## src/rtl/uart_tx_fifo.sv

```systemverilog
// Transmit FIFO and sequencer feeding uart_tx. It buffers host bytes and launches
// one frame at a time, waiting for tx_done_tick before it pops the next byte.
module uart_tx_fifo #(
    parameter int DBITS      = 8,
    parameter int ADDR_WIDTH = 4
) (
    input  logic                  clk,
    input  logic                  reset,
    input  logic                  wr,
    input  logic [DBITS-1:0]      w_data,
    output logic                  full,
    output logic                  empty,
    output logic [ADDR_WIDTH:0]   count,
    output logic                  overflow,
    input  logic                  clr_ovf,
    output logic [DBITS-1:0]      din,
    output logic                  tx_start,
    input  logic                  tx_done_tick,
    output logic                  busy
);

    localparam int DEPTH = 1 << ADDR_WIDTH;
    localparam logic [ADDR_WIDTH:0] FULL_CNT = {1'b1, {ADDR_WIDTH{1'b0}}};

    localparam logic [1:0] ST_IDLE  = 2'd0;
    localparam logic [1:0] ST_START = 2'd1;
    localparam logic [1:0] ST_WAIT  = 2'd2;

    logic [DBITS-1:0]      mem [DEPTH];
    logic [ADDR_WIDTH-1:0] wr_ptr_q, wr_ptr_d;
    logic [ADDR_WIDTH-1:0] rd_ptr_q, rd_ptr_d;
    logic [ADDR_WIDTH:0]   count_q, count_d;
    logic [1:0]            state_q, state_d;
    logic [DBITS-1:0]      din_q, din_d;
    logic                  tx_start_q, tx_start_d;
    logic                  ovf_q, ovf_d;
    logic                  wr_ok, pop;

    // Flags come from the registered count, so a same-cycle pop never frees room
    // for a write into a full FIFO, and a fresh write cannot be popped at once.
    assign full  = (count_q == FULL_CNT);
    assign empty = (count_q == '0);
    assign wr_ok = wr && !full;
    assign pop   = (state_q == ST_IDLE) && !empty;

    always_comb begin
        wr_ptr_d   = wr_ptr_q;
        rd_ptr_d   = rd_ptr_q;
        count_d    = count_q;
        state_d    = state_q;
        din_d      = din_q;
        tx_start_d = 1'b0;
        ovf_d      = ovf_q;

        if (wr_ok)
            wr_ptr_d = wr_ptr_q + ADDR_WIDTH'(1);
        if (pop)
            rd_ptr_d = rd_ptr_q + ADDR_WIDTH'(1);

        case ({wr_ok, pop})
            2'b10:   count_d = count_q + (ADDR_WIDTH+1)'(1);
            2'b01:   count_d = count_q - (ADDR_WIDTH+1)'(1);
            default: count_d = count_q;
        endcase

        // A dropped write outranks a simultaneous clear.
        if (wr && full)
            ovf_d = 1'b1;
        else if (clr_ovf)
            ovf_d = 1'b0;

        case (state_q)
            ST_IDLE: begin
                if (pop) begin
                    din_d      = mem[rd_ptr_q];
                    tx_start_d = 1'b1;
                    state_d    = ST_START;
                end
            end
            ST_START: state_d = ST_WAIT;
            ST_WAIT: begin
                if (tx_done_tick)
                    state_d = ST_IDLE;
            end
            default: state_d = ST_IDLE;
        endcase
    end

    always_ff @(posedge clk or negedge reset) begin
        if (!reset) begin
            wr_ptr_q   <= '0;
            rd_ptr_q   <= '0;
            count_q    <= '0;
            state_q    <= ST_IDLE;
            din_q      <= '0;
            tx_start_q <= 1'b0;
            ovf_q      <= 1'b0;
        end else begin
            wr_ptr_q   <= wr_ptr_d;
            rd_ptr_q   <= rd_ptr_d;
            count_q    <= count_d;
            state_q    <= state_d;
            din_q      <= din_d;
            tx_start_q <= tx_start_d;
            ovf_q      <= ovf_d;
        end
    end

    // Storage needs no reset; the pointers and count define what is valid.
    always_ff @(posedge clk) begin
        if (wr_ok)
            mem[wr_ptr_q] <= w_data;
    end

    assign count    = count_q;
    assign overflow = ovf_q;
    assign din      = din_q;
    assign tx_start = tx_start_q;
    assign busy     = (state_q != ST_IDLE);

endmodule

```

## config.mk

```make
export PLATFORM = asap7
export DESIGN_NAME = uart_tx_fifo
export DESIGN_NICKNAME = d
export VERILOG_FILES = /design/src/rtl/uart_tx_fifo.sv
export SDC_FILE = /design/constraint.sdc
export NUM_CORES = 1
export LEC_CHECK = 0
export ABC_AREA = 1
export BUFFER_PORTS_ARGS = -buffer_cell BUFx2_ASAP7_75t_R
export CAP_MARGIN = 20
export CORE_MARGIN = 0.75
export CORE_UTILIZATION = 50
export CORNER = TC
export DETAILED_ROUTE_END_ITERATION = 12
export GPL_ROUTABILITY_DRIVEN = 0
export PLACE_DENSITY = 0.67
export SKIP_LAST_GASP = 1
export SYNTH_ARGS = -nofsm -noshare
export SYNTH_HDL_FRONTEND = slang
export SYNTH_SLANG_ARGS = --single-unit
export TNS_END_PERCENT = 1
```

## constraint.sdc

```tcl
# times in ps, capacitances in fF
create_clock -name clk -period 490 [get_ports clk]
set_clock_uncertainty 15 [all_clocks]
set_input_delay 73.5 -clock clk [delete_from_list [all_inputs] [get_ports clk]]
set_output_delay 73.5 -clock clk [all_outputs]
set_load 1 [all_outputs]
```

==> impl_metrics.py, run 1 <==
metrics = {
    "status": {
        "status": "finished, final reports clean",
    },
    "global_route": {
        "grt_util_all_layers_pct": 10.2,
        "grt_max_degree": 36,
        "grt_pass1_wl_microns": 3290,
        "first_global_vias": 6033,
        "gr-total-overflow": 0,
    },
    "clocking": {
        "cts_made_buffers": 17,
        "clock_path_buffers": 2,
        "clock_latency_ps": 85,
        "cts.sinks": 153,
        "clk_pin_slew_ps": 16,
        "cts_tree": "done",
        "htreeDepth": 4,
        "cts_root_buf": "BUFx4",
    },
    "detailed_routing": {
        "antenna_left": 0,
        "vias_per_cell": 7.38,
        "wl_m3_microns": 1030,
        "first_iter_violations": 153,
        "routedWlPerCell_microns": 2.30,
        "routed_wl_microns": 2120,
        "wl_m4_microns": 169,
        "drt-m2-wl_microns": 895,
        "dr.pass1.iters": 3,
        "drc": 0,
        "vias": 6800,
    },
    "worst_setup_path": {
        "crit_fanout": 16,
        "cp.arrival_ps": 453,
        "crit_path_end_kind": "flop",
        "reg2reg_depth": 7,
        "required_ps": 546,
        "startpoint_type": "flop",
        "worstSetupPathType": "flop to flop",
    },
    "synthesis": {
        "seq_area_frac_synth_pct": 44.5,
        "synth_top_area_share_pct": 35.5,
        "syn_area_per_cell_sq_um": 0.136,
        "synth_ff_type": "DFFHQNx1",
        "ys_types": 31,
        "post-synth-top-area-cell": "DFFHQNx1",
        "yosys-top-cells-area": "DFFHQNx1, OA21x2, NAND2x1, DFFASRHQNx1, AO21x1",
        "ys_ff_latch": 153,
        "netlist_area_sq_um": 105,
        "yosysWarnings": 1,
        "synthCells": 773,
        "synthArstFlopShare_pct": 16.3,
    },
    "finish": {
        "final_common_cell": "OA21x2",
        "fin_area_sq_um": 113,
        "drive_gt1_share_pct": 31.7,
        "regArea_sq_um": 46.8,
        "final_cell_mix": "OA21x2, NAND2x1, DFFHQNx1, AO21x1, NOR2x1",
        "syn2layout_area_growth_pct": 7.61,
        "diodes": 0,
        "nFillCells": 1074,
        "multi_input_area_sq_um": 50.7,
        "fin_cells": 921,
        "fin_nets": 816,
    },
    "worst_hold_path": {
        "hold_class": "input pin to async pin",
    },
    "die": {
        "die_x_microns": 16.0,
        "coreArea_sq_um": 207,
        "io_pins": 31,
        "initial_core_util_pct": 50.8,
        "rows": 53,
        "die_h_microns": 16.0,
        "die_area_sq_um": 256,
    },
    "sta": {
        "fin_crit_sh_pct": 81.1,
        "finalCriticalPeriod_ps": 397,
        "slew_viol_final": 0,
        "slew_headroom_pct": 38.5,
        "setup_viol": 0,
        "max_freq_mhz": 2520,
        "setup-tns-final_ps": 0,
        "rsz0062_at_grt": "false",
        "tightest_slew_ps": 197,
        "hold_viol": 0,
    },
    "power": {
        "p_per_area_mw_per_mm2": 19500,
        "intPower_mw": 1.47,
        "p_total_mw": 2.20,
        "ir_worst_vdd_v": 0.00449,
        "static-leakage-power_nw": 88.8,
        "power.net_switching_mw": 0.735,
        "clkPwrFrac_pct": 18.4,
        "swShare_pct": 33.3,
        "seqPwrFrac_pct": 38.6,
        "combPwrFrac_pct": 43.0,
    },
    "place": {
        "dp_hpwl_microns": 1410,
        "port_buffers": 30,
        "placed_cell_area_sq_um": 107,
        "dp.cells": 885,
    },
    "run": {
        "drv_cap": 0,
    },
}
-- final timing paths --
kind | from | to | slack (ps)
setup / recovery | count[2] | mem[4][4] | 93
hold / removal | reset | din[4] | 6
min in group clk | clr_ovf | overflow | 12
hold reg to reg | mem[9][3] | mem[9][3] | 50
max in group asynchronous | reset | din[7] | 420
setup reg to reg | count[2] | mem[4][4] | 93
-- worst max-delay path, stage by stage (launching register included) --
cell         delay (ps)
DFFASRHQNx1          91
NAND2x2              29
NOR2x2               20
AOI21x1              43
AND3x1               77
NAND2x2              51
NAND2x1              24
OA21x2               24
-- timing repair --
item	in CTS	in global routing
setup buffers	0	0
endpoints found under the hold margin	26	2
hold buffers	2	2
resized for setup	0	0
-- Yosys cell counts, types with 2 or more instances --
library cell,number
NOR2x2,2
BUFx6f,18
BUFx2,29
OA211x2,9
NAND2x2,6
AND2x4,2
AOI21x1,15
OA21x2,149
BUFx3,5
AND2x2,4
DFFASRHQNx1,25
AO21x1,91
AND3x1,9
OR3x1,17
XOR2x2,10
DFFHQNx1,128
NOR2x1,46
AO32x1,8
INVx1,44
INVx2,2
NAND2x1,133
AO221x1,3
OAI21x1,10
-- area by class of cell --
| class | instances | share of cell area [%] |
|---|---|---|
| timing repair buffer | 40 | 2.71 |
| sequential | 153 | 41.4 |
| inverter | 46 | 1.80 |
| tap | 106 | 2.73 |
| clock buffer | 27 | 5.26 |
| multi-input combinational | 519 | 44.8 |
| tie | 25 | 0.966 |
| clock inverter | 5 | 0.361 |
-- power groups by stage --
stage                     logic (mW)  clock network [mW]  registers (mW)
after global placement         0.934                   0           0.860
after floorplan                0.876                   0           0.825
final                          0.947               0.406           0.850
after global routing           0.991               0.420           0.862
after CTS                      0.947               0.408           0.850
after detailed placement       0.942                   0           0.861
-- kinds of logic after synthesis --
group	synth area share [%]
fa+ha+maj	0.194
other cells	0.0416
xor+xnor	1.68
simple gates	19.1
compound gates	27.2
buf+inv	7.22
flops	44.5
-- metal layers --
metal	up-vias	part of all wire, %	global-route usage, %
M7	-	0	0
M6	0	0	0
M5	0	1.3	1.97
M4	36	8.0	2.35
M3	345	48	19.9
M2	3813	42	25.3
M1	2606	-	-
-- state kept, by name, summed over array words and instances, names as in the netlist --
name / flops
mem: 128
din: 8
count: 5
rd_ptr_q: 4
wr_ptr_q: 4
state_q: 2
overflow: 1
tx_start: 1
-- metrics by stage --
step,setup WS [ps],utilization (%),hold slack (ps)
after CTS,93.9,54.6,1.52
after global placement,97.1,51.4,49.6
after floorplan,138,-,37.3
final,92.5,54.6,6.47
after detailed placement,89.2,51.4,49.6
after global routing,79.0,54.6,4.74
No activity file was read; power rests on OpenSTA's default activity.
==> run 2, diff against run 1 <==
clock period = 416 ps   (was 490 ps; I/O delays follow)
==> run 2 against run 1 <==
Final area grew 1.0%. Combinational power grew 21%. Flip-flop and latch count is the same. Clock power grew 19%. Count of clock-buffer cells in the layout grew 1. Via count grew 1.1%. Final cell count grew 1.4%. Routed wire length shrank 2.7%. Largest cell class unchanged. Power grew 19%. Die area is the same. Non-clock buffer count grew 13.
==> impl_metrics.py, run 2 (same netlist as run 1, synthesis figures left out) <==
metrics = {
    "status": {
        "status": "finished, final reports clean",
    },
    "worst_setup_path": {
        "required_ps": 470,
        "slowest_stage": "OR3x1",
        "crit_fanout": 16,
        "reg2reg_depth": 7,
        "cpMostUsedCell": "OR3x1",
        "r2r-start": "count[0]",
        "startpoint_type": "flop",
        "slowest_delay_ps": 81,
        "critPathBufInv": 0,
        "ff2ff_setup_slack_ps": 54,
        "crit_family": "simple AND/OR/NAND/NOR gates",
        "worstSetupPathType": "flop to flop",
        "crit_path_end_kind": "flop",
        "crit_chain": "AND2x2, NAND2x2, OAI21x1, OR3x1, OR3x1, NAND2x1, OA21x2",
        "timing.rr.end": "mem[13][5]",
        "cp.arrival_ps": 416,
    },
    "sta": {
        "rsz0062_at_grt": "false",
        "hold_viol": 0,
        "slew_headroom_pct": 43.4,
        "finalCriticalPeriod_ps": 362,
        "tightest_slew_ps": 181,
        "setup_viol": 0,
        "slew_viol_final": 0,
        "setup-tns-final_ps": 0,
        "max_freq_mhz": 2760,
        "fin_crit_sh_pct": 87.0,
        "hold_ws_ps": 5.16,
    },
    "global_route": {
        "grt_max_degree": 34,
        "grt_pass1_wl_microns": 3290,
        "first_global_vias": 6286,
        "gr-total-overflow": 0,
        "grt_util_all_layers_pct": 10.0,
    },
    "die": {
        "coreArea_sq_um": 207,
        "initial_core_util_pct": 50.8,
        "rows": 53,
        "die_area_sq_um": 256,
        "die_x_microns": 16.0,
        "io_pins": 31,
        "die_h_microns": 16.0,
    },
    "run": {
        "drv_cap": 0,
    },
    "detailed_routing": {
        "routedWlPerCell_microns": 2.21,
        "dr.pass1.iters": 4,
        "vias": 6874,
        "vias_per_cell": 7.36,
        "routed_wl_microns": 2060,
        "drc": 0,
        "first_iter_violations": 146,
        "antenna_left": 0,
    },
    "power": {
        "static-leakage-power_nw": 90.5,
        "seqPwrFrac_pct": 37.6,
        "p_per_area_mw_per_mm2": 22900,
        "combPwrFrac_pct": 44.0,
        "p_total_mw": 2.61,
        "power.net_switching_mw": 0.866,
        "intPower_mw": 1.75,
        "clkPwrFrac_pct": 18.4,
        "ir_worst_vdd_v": 0.00541,
        "swShare_pct": 33.1,
    },
    "finish": {
        "top_register": "mem",
        "nFillCells": 1055,
        "final_cell_mix": "OA21x2, NAND2x1, DFFHQNx1, AO21x1, NOR2x1",
        "fin_nets": 829,
        "regArea_sq_um": 46.8,
        "final_common_cell": "OA21x2",
        "multi_input_area_sq_um": 50.7,
        "drive_gt1_share_pct": 32.7,
        "largest_reg_flops": 128,
        "diodes": 0,
        "syn2layout_area_growth_pct": 8.71,
    },
    "clocking": {
        "cts_tree": "done",
        "cts.sinks": 153,
        "clock_path_buffers": 2,
        "cts_root_buf": "BUFx4",
        "cts.repair.resized": 0,
        "htreeDepth": 4,
        "cts_made_buffers": 17,
        "clock_latency_ps": 85,
        "clk_pin_slew_ps": 16,
    },
    "worst_hold_path": {
        "hold_class": "input pin to flop",
        "hold_depth": 2,
        "min_from": "w_data[7]",
        "min_to": "mem[0][7]",
    },
    "place": {
        "port_buffers": 30,
        "dp_hpwl_microns": 1390,
    },
}
==> run 2: worst max-delay path by stage <==
| stage | startpoint | endpoint | slack [ps] | cells past startpoint |
|---|---|---|---|---|
| 2_1_floorplan | count[3] | count[4] | 64 | 10 |
| 3_3_place_gp | count[0] | mem[13][0] | 62 | 7 |
| 3_5_place_dp | count[0] | mem[13][5] | 57 | 7 |
| 4_1_cts | count[0] | mem[11][1] | 58 | 7 |
| 5_1_grt | count[0] | mem[8][0] | 42 | 7 |
| 6_report | count[0] | mem[13][5] | 54 | 7 |
==> run 2: what timing repair did <==
action	4_1_cts	5_1_grt
hold buffers	6	0
hold endpoints to repair	27	0
setup buffers	0	0
==> run 2: per-stage QoR <==
stage,util (%),instance area [sq um],worst slack [ps],cells
floorplan,-,106,64.0,797
global placement,51.9,107,61.7,896
detailed placement,51.9,107,57.3,896
CTS,55.2,114,57.5,934
global route,55.2,114,41.7,934
finish,55.2,114,54.2,934
==> run 2: metal layers <==
layer,global-route usage [%],up-vias,wire (microns)
M1,-,2632,-
M2,23.7,3845,832
M3,20.7,362,1030
M4,1.88,35,164
M5,2.23,0,33
M6,0,0,0
M7,0,-,0
==> run 2: final cells by class <==
type	instances	share of cell area, %
clock buffer	28	5.34
clock inverter	4	0.306
inverter	46	1.79
multi-input combinational	519	44.4
sequential	153	40.9
tap	106	2.70
tie	25	0.957
timing repair buffer	53	3.60
==> run 2: worst register-to-register path, stage delays in order (launching register included) <==
cell and delay, ps:
DFFASRHQNx1 71, AND2x2 34, NAND2x2 16, OAI21x1 23
OR3x1 43, OR3x1 81, NAND2x1 39, OA21x2 26
==> run 2: power by group through the flow <==
stage / logic (mW) / registers [mW] / clock network (mW)
floorplan: 1.03 / 0.972 / 0
global placement: 1.13 / 0.995 / 0
detailed placement: 1.14 / 0.997 / 0
CTS: 1.15 / 0.983 / 0.486
global route: 1.20 / 0.997 / 0.499
finish: 1.15 / 0.983 / 0.482
==> run 3, diff against run 2 <==
REMOVE_ABC_BUFFERS = 1   (was unset)
TNS_END_PERCENT = 50   (was 1)
clock period = 450 ps   (was 416 ps; I/O delays follow)
==> run 3 against run 2 <==
Setup slack lost 8.2 ps. Clock power shrank 12%. Routed wire length grew 4.1%. Sequential share of layout area grew 0.37 points. Combinational power shrank 9.6%. Global-route usage grew 0.29 points. Die area is the same. Via count grew 0.81%. Flip-flop and latch count is the same. Critical path type unchanged. Critical endpoint is now din[1]. Largest power group unchanged.
==> impl_metrics.py, run 3 (same netlist as run 1, synthesis figures left out) <==
metrics = {
    "status": {
        "status": "finished, final reports clean",
    },
    "finish": {
        "largest_reg_flops": 128,
        "fin_nets": 821,
        "regArea_sq_um": 46.8,
        "fin_cells": 926,
        "nFillCells": 1020,
        "final_cell_mix": "OA21x2, NAND2x1, DFFHQNx1, AO21x1, NOR2x1",
        "diodes": 0,
        "multi_input_area_sq_um": 50.7,
        "syn2layout_area_growth_pct": 7.74,
        "top_register": "mem",
        "drive_gt1_share_pct": 32.1,
        "final_common_cell": "OA21x2",
    },
    "detailed_routing": {
        "drc": 0,
        "dr.pass1.iters": 3,
        "drt-m2-wl_microns": 902,
        "wl_m3_microns": 1020,
        "routedWlPerCell_microns": 2.32,
        "vias_per_cell": 7.48,
        "first_iter_violations": 188,
        "wl_m4_microns": 203,
        "antenna_left": 0,
        "routed_wl_microns": 2150,
        "vias": 6930,
    },
    "sta": {
        "max_freq_mhz": 2480,
        "hold_ws_ps": 13.7,
        "setup_viol": 0,
        "slew_headroom_pct": 45.9,
        "fin_ws_ps": 46.0,
        "rsz0062_at_grt": "false",
        "tightest_slew_ps": 173,
        "slew_viol_final": 0,
        "hold_viol": 0,
        "fin_crit_sh_pct": 89.8,
        "finalCriticalPeriod_ps": 404,
    },
    "worst_setup_path": {
        "startpoint_type": "flop",
        "worstSetupPathType": "flop to flop",
        "crit_path_end_kind": "flop",
        "crit_fanout": 23,
        "cp.arrival_ps": 453,
        "ff2ff_setup_slack_ps": 46,
        "required_ps": 499,
    },
    "clocking": {
        "clock_latency_ps": 86,
        "clk_pin_slew_ps": 16,
        "cts_made_buffers": 17,
        "cts.sinks": 153,
        "cts_root_buf": "BUFx4",
        "htreeDepth": 4,
        "clock_path_buffers": 2,
        "cts.repair.resized": 0,
        "cts_tree": "done",
    },
    "global_route": {
        "grt_util_all_layers_pct": 10.3,
        "grt_pass1_wl_microns": 3360,
        "first_global_vias": 6233,
        "gr-total-overflow": 0,
        "grt_max_degree": 34,
    },
    "place": {
        "dp_hpwl_microns": 1430,
        "dp.cells": 889,
        "port_buffers": 30,
        "place_ws_ps": 47.8,
    },
    "die": {
        "io_pins": 31,
        "die_x_microns": 16.0,
        "die_area_sq_um": 256,
        "die_h_microns": 16.0,
        "coreArea_sq_um": 207,
        "rows": 53,
        "initial_core_util_pct": 50.8,
    },
    "run": {
        "drv_cap": 0,
    },
    "power": {
        "static-leakage-power_nw": 88.8,
        "p_total_mw": 2.39,
        "p_per_area_mw_per_mm2": 21100,
        "ir_worst_vdd_v": 0.00514,
    },
    "worst_hold_path": {
        "hold_class": "input pin to flop",
    },
}
## run 3: cell count changes in the layout (fill, tap and decap cells not counted)
cell    delta
BUFx3      -7
BUFx4f     -2
BUFx8      +2
INVx4      +2
BUFx10     -1
BUFx24     -1
INVx3      -1
INVx5      -1
INVx6      +1
## run 3: routing by layer
metal	track usage [%]	vias up	share of wire (%)
M2	26.0	3876	42
M6	0	0	0
M1	-	2616	-
M3	19.9	410	47
M4	2.73	28	9.5
M5	1.69	0	1.1
M7	0	-	0
## run 3: where the power goes
| group | leakage (nW) | switching [mW] | internal [mW] |
|---|---|---|---|
| clock | 9.04 | 0.158 | 0.267 |
| sequential | 33.5 | 0.166 | 0.761 |
| combinational | 46.3 | 0.481 | 0.557 |
| total | 88.8 | 0.805 | 1.59 |
## run 3: repair_timing
action / CTS / global route
hold buffers: 4 / 1
setup buffers: 0 / 0
hold endpoints to repair: 27 / 4
## run 3: area by class of cell
cell class	instances	area share, %
multi-input combinational	519	44.8
sequential	153	41.3
clock buffer	27	4.99
timing repair buffer	45	3.02
tap	106	2.73
inverter	46	1.80
tie	25	0.965
clock inverter	5	0.412
## run 3: final timing paths
kind,start,endpoint,cells past startpoint
setup / recovery,rd_ptr_q[0],din[1],8
hold / removal,w_data[7],mem[13][7],2
setup reg to reg,rd_ptr_q[0],din[1],8
hold reg to reg,mem[6][4],mem[6][4],2
max in group asynchronous,reset,wr_ptr_q[3],3
min in group asynchronous,reset,tx_start,3
## run 3: metrics by stage
stage          utilization (%)  setup TNS (ps)  instance area [sq um]
3_3_place_gp              51.6               0                    107
5_1_grt                   54.7               0                    113
3_5_place_dp              51.6               0                    107
4_1_cts                   54.7               0                    113
2_1_floorplan                -            -807                    101
6_report                  54.7               0                    113
## run 3: critical path, cell delays in order (launching register included)
cell,delay (ps)
DFFASRHQNx1,98
INVx2,19
NOR2x1,40
INVx1,87
OA21x2,44
OA21x2,18
AO21x1,22
OA21x2,25
AOI21x1,11
